<file path="config.mk">
export PLATFORM = ihp-sg13g2
export DESIGN_NAME = manifold_beam_sequencer
export DESIGN_NICKNAME = d
export VERILOG_FILES = /design/src/rtl/manifold_beam_sequencer.sv
export SDC_FILE = /design/constraint.sdc
export NUM_CORES = 1
export LEC_CHECK = 0
export ABC_AREA = 0
export BUFFER_PORTS_ARGS = -buffer_cell sg13g2_buf_4
export CAP_MARGIN = 5
export CORE_ASPECT_RATIO = 0.75
export CORE_MARGIN = 20
export CORE_UTILIZATION = 50
export CTS_CLUSTER_SIZE = 6
export DETAILED_ROUTE_END_ITERATION = 7
export GPL_TIMING_DRIVEN = 0
export PLACE_DENSITY = 0.75
export SLEW_MARGIN = 20
export SYNTH_ARGS = -nofsm -noshare
export SYNTH_HDL_FRONTEND = slang
export SYNTH_SLANG_ARGS = --single-unit
</file>
<file path="constraint.sdc">
create_clock -name clk -period 7.5 [get_ports clk]
set_input_delay 0.375 -clock clk [delete_from_list [all_inputs] [get_ports clk]]
set_output_delay 0.375 -clock clk [all_outputs]
set_load 0.005 [all_outputs]
</file>
<file path="src/rtl/manifold_beam_sequencer.sv">
// Streaming beam-splitter sequencer: consumes one map row per handshake, propagates the beam
// vector and accumulates a saturating split count. Optional abort input under MANIFOLD_ABORT_EN.
module manifold_beam_sequencer #(
  parameter int WIDTH     = 141,
  parameter int HEIGHT    = 141,
  parameter int START_COL = 70,
  parameter int CNT_W     = 32
) (
  input  logic             clk,
  input  logic             rst_n,
  input  logic             start,
`ifdef MANIFOLD_ABORT_EN
  input  logic             abort,
`endif
  input  logic             row_valid,
  output logic             row_ready,
  input  logic [WIDTH-1:0] row_data,
  output logic             busy,
  output logic             finished,
  output logic [CNT_W-1:0] result,
  output logic [WIDTH-1:0] beam_out
);

  localparam int PC_W = $clog2(WIDTH + 1);
  localparam int RC_W = (HEIGHT > 2) ? $clog2(HEIGHT) : 1;
  localparam int SW   = CNT_W + PC_W + 1;
  localparam logic [CNT_W-1:0] CNT_MAX   = {CNT_W{1'b1}};
  localparam logic [WIDTH-1:0] BEAM_SEED = {{(WIDTH-1){1'b0}}, 1'b1} << START_COL;
  localparam logic [RC_W-1:0]  LAST_ROW  = RC_W'(HEIGHT - 2);

  typedef enum logic [1:0] {
    ST_IDLE  = 2'd0,
    ST_RUN   = 2'd1,
    ST_DRAIN = 2'd2,
    ST_DONE  = 2'd3
  } state_e;

  function automatic logic [PC_W-1:0] popcount(input logic [WIDTH-1:0] v);
    logic [PC_W-1:0] n;
    n = '0;
    for (int i = 0; i < WIDTH; i++) begin
      n = n + PC_W'(v[i]);
    end
    return n;
  endfunction

  function automatic logic [CNT_W-1:0] sat_add(input logic [CNT_W-1:0] a,
                                               input logic [PC_W-1:0]  b);
    logic [SW-1:0] s;
    s = SW'(a) + SW'(b);
    if (s > SW'(CNT_MAX)) begin
      return CNT_MAX;
    end else begin
      return s[CNT_W-1:0];
    end
  endfunction

  state_e           state_q;
  logic [WIDTH-1:0] beam_q;
  logic [WIDTH-1:0] hits_q;
  logic [CNT_W-1:0] sum_q;
  logic [CNT_W-1:0] result_q;
  logic             finished_q;
  logic [RC_W-1:0]  row_cnt_q;

  logic             abort_req;
  logic             handshake;
  logic [WIDTH-1:0] hits_d;
  logic [WIDTH-1:0] beam_d;
  logic [CNT_W-1:0] acc_d;

`ifdef MANIFOLD_ABORT_EN
  assign abort_req = abort;
`else
  assign abort_req = 1'b0;
`endif

  assign row_ready = (state_q == ST_RUN);
  assign busy      = (state_q == ST_RUN) || (state_q == ST_DRAIN);
  assign handshake = row_valid & row_ready;

  // A split sends the beam to both neighbours; shifts naturally drop beams leaving the edges.
  assign hits_d = beam_q & row_data;
  assign beam_d = (beam_q & ~row_data) | (hits_d << 1) | (hits_d >> 1);
  assign acc_d  = sat_add(sum_q, popcount(hits_q));

  assign finished = finished_q;
  assign result   = result_q;
  assign beam_out = beam_q;

  // Sequencer FSM and datapath registers; split counts are folded in one cycle after the row.
  always_ff @(posedge clk or negedge rst_n) begin
    if (!rst_n) begin
      state_q    <= ST_IDLE;
      beam_q     <= '0;
      hits_q     <= '0;
      sum_q      <= '0;
      result_q   <= '0;
      finished_q <= 1'b0;
      row_cnt_q  <= '0;
    end else begin
      case (state_q)
        ST_IDLE, ST_DONE: begin
          if (start && !abort_req) begin
            beam_q     <= BEAM_SEED;
            row_cnt_q  <= '0;
            sum_q      <= '0;
            hits_q     <= '0;
            finished_q <= 1'b0;
            state_q    <= ST_RUN;
          end
        end
        ST_RUN: begin
          if (abort_req) begin
            hits_q  <= '0;
            state_q <= ST_IDLE;
          end else begin
            sum_q <= acc_d;
            if (handshake) begin
              hits_q    <= hits_d;
              beam_q    <= beam_d;
              row_cnt_q <= row_cnt_q + RC_W'(1);
              if (row_cnt_q == LAST_ROW) begin
                state_q <= ST_DRAIN;
              end
            end else begin
              hits_q <= '0;
            end
          end
        end
        ST_DRAIN: begin
          hits_q <= '0;
          if (abort_req) begin
            state_q <= ST_IDLE;
          end else begin
            result_q   <= acc_d;
            finished_q <= 1'b1;
            state_q    <= ST_DONE;
          end
        end
        default: begin
          state_q <= ST_IDLE;
        end
      endcase
    end
  end

endmodule

</file>
==> run_results.csv, run 1 <==
group,metric,value,unit
floorplan,coreArea,82300,um2
timing,fin_ws,1.87,ns
floorplan,dieWidth,375,um
synth,ys_seq_elements,357,
grt,antenna_found_initial,0,
floorplan,die_h,292,um
synth,synth_area,42200,um2
grt,gr-total-overflow,0,
grt,grt_first_pass_wirelength,166000,um
floorplan,core.rowCount,65,
clocking,ctsResizeCount,0,
grt,first_global_vias,22800,
timing,finalHoldViolCount,0,
clocking,hold_buffers,0,
layout,final_core_util,0.627,
timing,skew,0.0506,ns
routing,drcViolationCount,0,
grt,track_usage,0.130,
run,maxCapViolCount,0,
synth,synth_commonest_cells,"nand2_1 (569), dfrbpq_1 (357), nand3_1 (307)",
synth,yosysSeqAreaShare,0.415,
floorplan,ioPinCount,321,
routing,routedWlPerCell,31.5,um
place,dp_slack,1.92,ns
timing,fin_crit_sh,0.750,
timing,slew_headroom,0.810,
power_and_ir_drop,power_density,129,nW/um2
floorplan,initial_core_util,0.512,
routing,drtIter0Drc,1419,
clocking,tritoncts,"done",
routing,wl,112000,um
critical_path,path_common_cell,"o21ai_1",
critical_path,worst_setup_path_end_kind,"register",
routing,vias_per_cell,6.56,
synth,yosysTopAreaCell,"dfrbpq_1",
critical_path,worstSetupPathType,"register to register",
power_and_ir_drop,leakage,2310,nW
clocking,cts_setup_buffers,0,
layout,layout.nets,3681,
synth,yosysWarnings,1,
timing,fin_crit,5.63,ns
timing,tightestPinTransition,0.476,ns
clocking,root_buffer,"buf_16",
synth,synthFlopType,"dfrbpq_1",
critical_path,cp_slowest_cell,"xnor2_1",
layout,areaGrowthSynthToFinish,22.4,%
critical_path,arrival,5.85,ns
timing,slew_violations,0,
timing,setup_tns,0,ns
place,place_hpwl,91600,um
outcome,run_status,"finished with violations",
routing,drt-pass1-iter-count,5,
timing,setup_viol,0,
critical_path,crit_path_max_fanout,8,
layout,drive_above_1_share,0.136,
critical_path,critPathMaxStageDelay,0.29,ns
hold_path,hold_class,"input port to register",
outcome,violations,"max-fanout violations",
clocking,insertion_delay,0.35,ns
synth,synth_area_per_cell,14.1,um2
synth,synthTopCellsByArea,"dfrbpq_1 (41%), nand2_1 (9.8%), xnor2_1 (7.4%)",
timing,fmax,0.178,GHz
critical_path,ff2ff_setup_slack,1.87,ns
synth,synth_top_area_frac,0.415,
routing,drtAntennaViolNets,0,
place,port_buffers,318,
critical_path,start_kind,"register",
layout,final_cells,3539,
place,gp_congestion,0.556,
timing,grt_setup_unrepaired,"false",
grt,grt_max_degree,17,
clocking,cts_max_level,4,
place,dp_cells,3457,
synth,synth.most_common_cell,"nand2_1",
layout,nFillCells,4167,
critical_path,critPathRequiredTime,7.72,ns
power_and_ir_drop,ir_worst_vdd,12.8,mV
floorplan,taps,0,
clocking,clk_pin_slew,0.02,ns
timing,worst_hold_slack,0.224,ns
synth,netlist_instances,2983,
synth,syn_nets,3128,
synth,synth.distinct_cells,37,
layout,antennaDiodeCount,0,
clocking,cts.sinks,357,
routing,num_vias,23200,
timing,drv_fanout,1,
floorplan,dieArea,109000,um2
clocking,cts_made_buffers,77,
clocking,cts.path.max_buffers,3,
per-layer routing:
layer	wire length, um	up-vias	GRT usage	share of wire
Metal2	53400	10900	0.298	0.48
Metal1	-	11400	-	-
Metal5	167	-	0	0.0015
Metal3	51700	896	0.219	0.46
Metal4	6330	18	0.00996	0.057
worst max-delay path, delay by kind of cell, from the launching register on:
kind	cells	cell delay (ns)
compound gates	13	2.13
buf+inv	9	1.26
simple gates	7	1.06
xor+xnor	4	0.90
flops	1	0.17
registers in the layout, indices dropped and copies added (netlist names):
| signal | count |
|---|---|
| beam_out | 141 |
| hits_q | 141 |
| result | 32 |
| sum_q | 32 |
| row_cnt_q | 8 |
| state_q | 2 |
| finished | 1 |
cell usage in the layout, fill, tap and decap left out, types with 10 or more instances in the layout:
master    netlist  layout
nor3_1         44      44
nor4_1         11      11
nor2b_1        18      18
inv_1          75      75
dfrbpq_1      357     357
buf_2          32      32
buf_8          11      12
buf_4           7     325
or2_1          52      52
xnor2_1       216     216
nand3b_1       11      11
mux2_1         19      19
nand3_1       307     307
nor2_1        121     121
a22oi_1        53      53
nand2b_1       35      35
or3_1          25      25
a21o_1         68      68
buf_16          1      82
nor3_2         10      10
a221oi_1       23      23
buf_1         258     414
nand4_1        32      32
xor2_1         51      51
nand2_1       569     569
a21oi_1       239     239
and2_1         53      53
o21ai_1       231     231
and4_1         14      14
and3_1         17      17
area by class of cell:
type / count / area (um2) / area share
Multi-Input combinational cell: 2242 / 21700 / 0.421
Buffer: 309 / 2570 / 0.0498
Inverter: 75 / 408 / 0.00791
Clock buffer: 82 / 3700 / 0.0716
Sequential cell: 357 / 17500 / 0.339
Timing Repair Buffer: 474 / 5750 / 0.111
power by group:
group	switching [mW]	total [mW]	internal, mW
sequential	0.0595	2.84	2.78
clock	0.691	2.27	1.58
combinational	0.926	1.57	0.648
path summary, 6_finish.rpt:
path,start,to,cells after the start
max,hits_q[115]$_DFFE_PN0P_,sum_q[16]$_DFFE_PN0P_,33
min,row_data[11],hits_q[11]$_DFFE_PN0P_,3
max reg2reg,hits_q[115]$_DFFE_PN0P_,sum_q[16]$_DFFE_PN0P_,33
min reg2reg,result[9]$_DFFE_PN0P_,result[9]$_DFFE_PN0P_,2
max in group asynchronous,rst_n,beam_out[104]$_DFFE_PN0P_,6
min in group asynchronous,rst_n,hits_q[19]$_DFFE_PN0P_,2
stage by stage:
| step | cell area [um2] | power [mW] |
|---|---|---|
| after global placement | 46800 | 4.32 |
| after floorplan | 42200 | 3.88 |
| final | 51600 | 6.68 |
| after CTS | 51600 | 6.66 |
| after detailed placement | 47900 | 4.39 |
| after global routing | 51600 | 6.93 |
logic make-up (layout without fill, tap and decap cells):
kind of cell / Yosys count / after routing / synth area share
xor+xnor: 267 / 267 / 0.0919
mux: 19 / 19 / 0.00817
buf+inv: 384 / 940 / 0.0706
simple gates: 1337 / 1337 / 0.270
compound gates: 619 / 619 / 0.145
flops: 357 / 357 / 0.415
Power figures use the tool's default switching activity.
==> run 2: changes to the inputs <==
Settings changed: ABC_AREA 0 to 1, PLACE_DENSITY 0.75 to 0.76.
Clock period 7.5 ns to 5.89 ns, I/O delays scaled along.
==> run 2 against run 1 <==
Effect of this change:
- the flow still finishes with violations (max-fanout violations)
- critical endpoint is now sum_q[7]$_DFFE_PN0P_
- final cell count fell by 5.6%
- critical path type unchanged
- hold slack got worse by 0.076 ns
- area after synthesis fell by 6.6%
- die area fell by 5.8%
- setup slack got worse by 1.2 ns
- sequential power rose by 32%
==> run_results.csv, run 2 <==
group,metric,value,unit
outcome,run_status,"finished with violations",
outcome,violations,"max-fanout violations",
layout,layout_commonest_cell,"nand2_1",
timing,slew_violations,0,
synth,netlist_instances,2796,
layout,layout_common_cells,"nand2_1 (516), dfrbpq_1 (357), o21ai_1 (339)",
grt,gr-usage-metal4,0.00505,
synth,synth.most_common_cell,"nand2_1",
routing,vias_per_cell,6.18,
critical_path,worstSetupPathType,"register to register",
layout,layout.nets,3482,
synth,synth_commonest_cells,"nand2_1 (516), dfrbpq_1 (357), o21ai_1 (339)",
floorplan,core.rowCount,63,
clocking,tritoncts,"done",
grt,grtUsagemetal2,0.284,
grt,antenna_found_initial,0,
synth,yosysSeqAreaShare,0.444,
clocking,cts_setup_buffers,0,
timing,slew_headroom,0.847,
place,place_hpwl,79800,um
critical_path,cp_slowest_cell,"xnor2_1",
synth,yosysTopAreaCell,"dfrbpq_1",
critical_path,critPathRequiredTime,6.06,ns
place,port_buffers,320,
timing,worst_hold_slack,0.148,ns
critical_path,path_common_cell,"nand2_2",
timing,tightestPinTransition,0.384,ns
critical_path,critPathMaxStageDelay,0.26,ns
routing,wl,97900,um
timing,fmax,0.194,GHz
routing,drtAntennaViolNets,0,
routing,drtIter0Drc,1189,
synth,syn_nets,2941,
routing,drt-pass1-iter-count,5,
critical_path,crit_path_max_fanout,8,
power_and_ir_drop,power_density,176,nW/um2
grt,busiest_layer,"Metal2",
grt,grt_first_pass_wirelength,146000,um
routing,drcViolationCount,0,
clocking,root_buffer,"buf_16",
floorplan,taps,0,
layout,drive_above_1_share,0.173,
synth,ys_seq_elements,357,
synth,synth_area,39400,um2
synth,synthFlopType,"dfrbpq_1",
routing,routedWlPerCell,29.3,um
timing,setup_tns,0,ns
grt,grtUsagemetal3,0.200,
floorplan,dieWidth,364,um
grt,track_usage,0.120,
grt,first_global_vias,20600,
power_and_ir_drop,leakage,2140,nW
place,gp_congestion,0.542,
synth,synthTopCellsByArea,"dfrbpq_1 (44%), nand2_1 (9.5%), o21ai_1 (7.8%)",
synth,synth_area_per_cell,14.1,um2
hold_path,hold_class,"input port to register",
synth,synth_top_area_frac,0.444,
layout,antennaDiodeCount,0,
synth,yosysWarnings,1,
timing,skew,0.00775,ns
clocking,cts.path.max_buffers,3,
critical_path,start_kind,"register",
clocking,insertion_delay,0.31,ns
timing,fin_crit,5.17,ns
clocking,clk_pin_slew,0.02,ns
timing,finalHoldViolCount,0,
clocking,cts_max_level,4,
floorplan,ioPinCount,321,
grt,gr-total-overflow,0,
run,maxCapViolCount,0,
timing,setup_viol,0,
floorplan,die_h,283,um
layout,areaGrowthSynthToFinish,23.8,%
timing,fin_crit_sh,0.877,
timing,grt_setup_unrepaired,"false",
clocking,cts.sinks,357,
clocking,cts_made_buffers,77,
timing,drv_fanout,1,
clocking,ctsResizeCount,0,
critical_path,worst_setup_path_end_kind,"register",
floorplan,initial_core_util,0.511,
power_and_ir_drop,ir_worst_vdd,7.80,mV
clocking,hold_buffers,0,
floorplan,coreArea,77000,um2
synth,synth.distinct_cells,32,
routing,num_vias,20600,
floorplan,dieArea,103000,um2
critical_path,arrival,5.34,ns
grt,grt_max_degree,17,
layout,nFillCells,3870,
[run 2: cell types whose count changed after synthesis, sizes merged, moves of 41 or more]
cell / change
a21oi: -53
a22oi: -51
and2: -41
buf: -193
inv: +218
nand2: +53
o21ai: +108
or2: -48
xnor2: -49
[run 2: stage by stage]
stage                     power (mW)  worst slack (ns)  cells  utilization  cell area (um2)
after detailed placement        5.68             0.804   3258        0.585            45100
after global placement          5.55              1.21   3116        0.572            44000
after floorplan                 5.03              1.85   2796            -            39400
after global routing            8.87             0.236   3340        0.633            48800
after CTS                       8.55             0.751   3340        0.633            48800
final                           8.57             0.725   3340        0.633            48800
[run 2: worst paths after layout]
| check | slack (ns) | cells past startpoint | to | from |
|---|---|---|---|---|
| min | 0.15 | 2 | finished$_DFFE_PN0P_ | start |
| min in group asynchronous | 0.40 | 2 | beam_out[20]$_DFFE_PN0P_ | rst_n |
| max in group asynchronous | 4.48 | 6 | result[13]$_DFFE_PN0P_ | rst_n |
| max reg2reg | 0.72 | 48 | sum_q[7]$_DFFE_PN0P_ | hits_q[101]$_DFFE_PN0P_ |
| max | 0.72 | 48 | sum_q[7]$_DFFE_PN0P_ | hits_q[101]$_DFFE_PN0P_ |
| min reg2reg | 0.29 | 2 | hits_q[120]$_DFFE_PN0P_ | hits_q[120]$_DFFE_PN0P_ |
[run 2: area by class of cell]
type,instances,area (um2),share of cell area
Clock buffer,82,3700,0.0758
Inverter,293,1610,0.0331
Timing Repair Buffer,462,5680,0.116
Buffer,116,980,0.0201
Sequential cell,357,17500,0.359
Multi-Input combinational cell,2030,19300,0.396
[run 2: worst max-delay path, delay by kind of cell (launching register included)]
| family | cells | cell delay (ns) |
|---|---|---|
| compound gates | 4 | 0.50 |
| buf+inv | 5 | 0.52 |
| xor+xnor | 5 | 0.90 |
| flops | 1 | 0.22 |
| simple gates | 34 | 2.87 |
[run 2: cell families after synthesis]
kind of cell	synth area share
DFF	0.444
AOI/OAI and AO/OA	0.152
muxes	0.0120
xor gates and xnor gates	0.0774
buffers and inverters	0.0658
and+or+nand+nor	0.249
[run 2: metal layers]
layer,wire length (um),vias to the layer above
Metal1,-,10500
Metal5,200,-
Metal4,4100,19
Metal3,44400,606
Metal2,49100,9544
[run 2: where the power goes]
part / switching (mW) / internal, mW
logic: 1.20 / 0.757
clock network: 0.867 / 2.00
registers: 0.105 / 3.63
total: 2.17 / 6.39
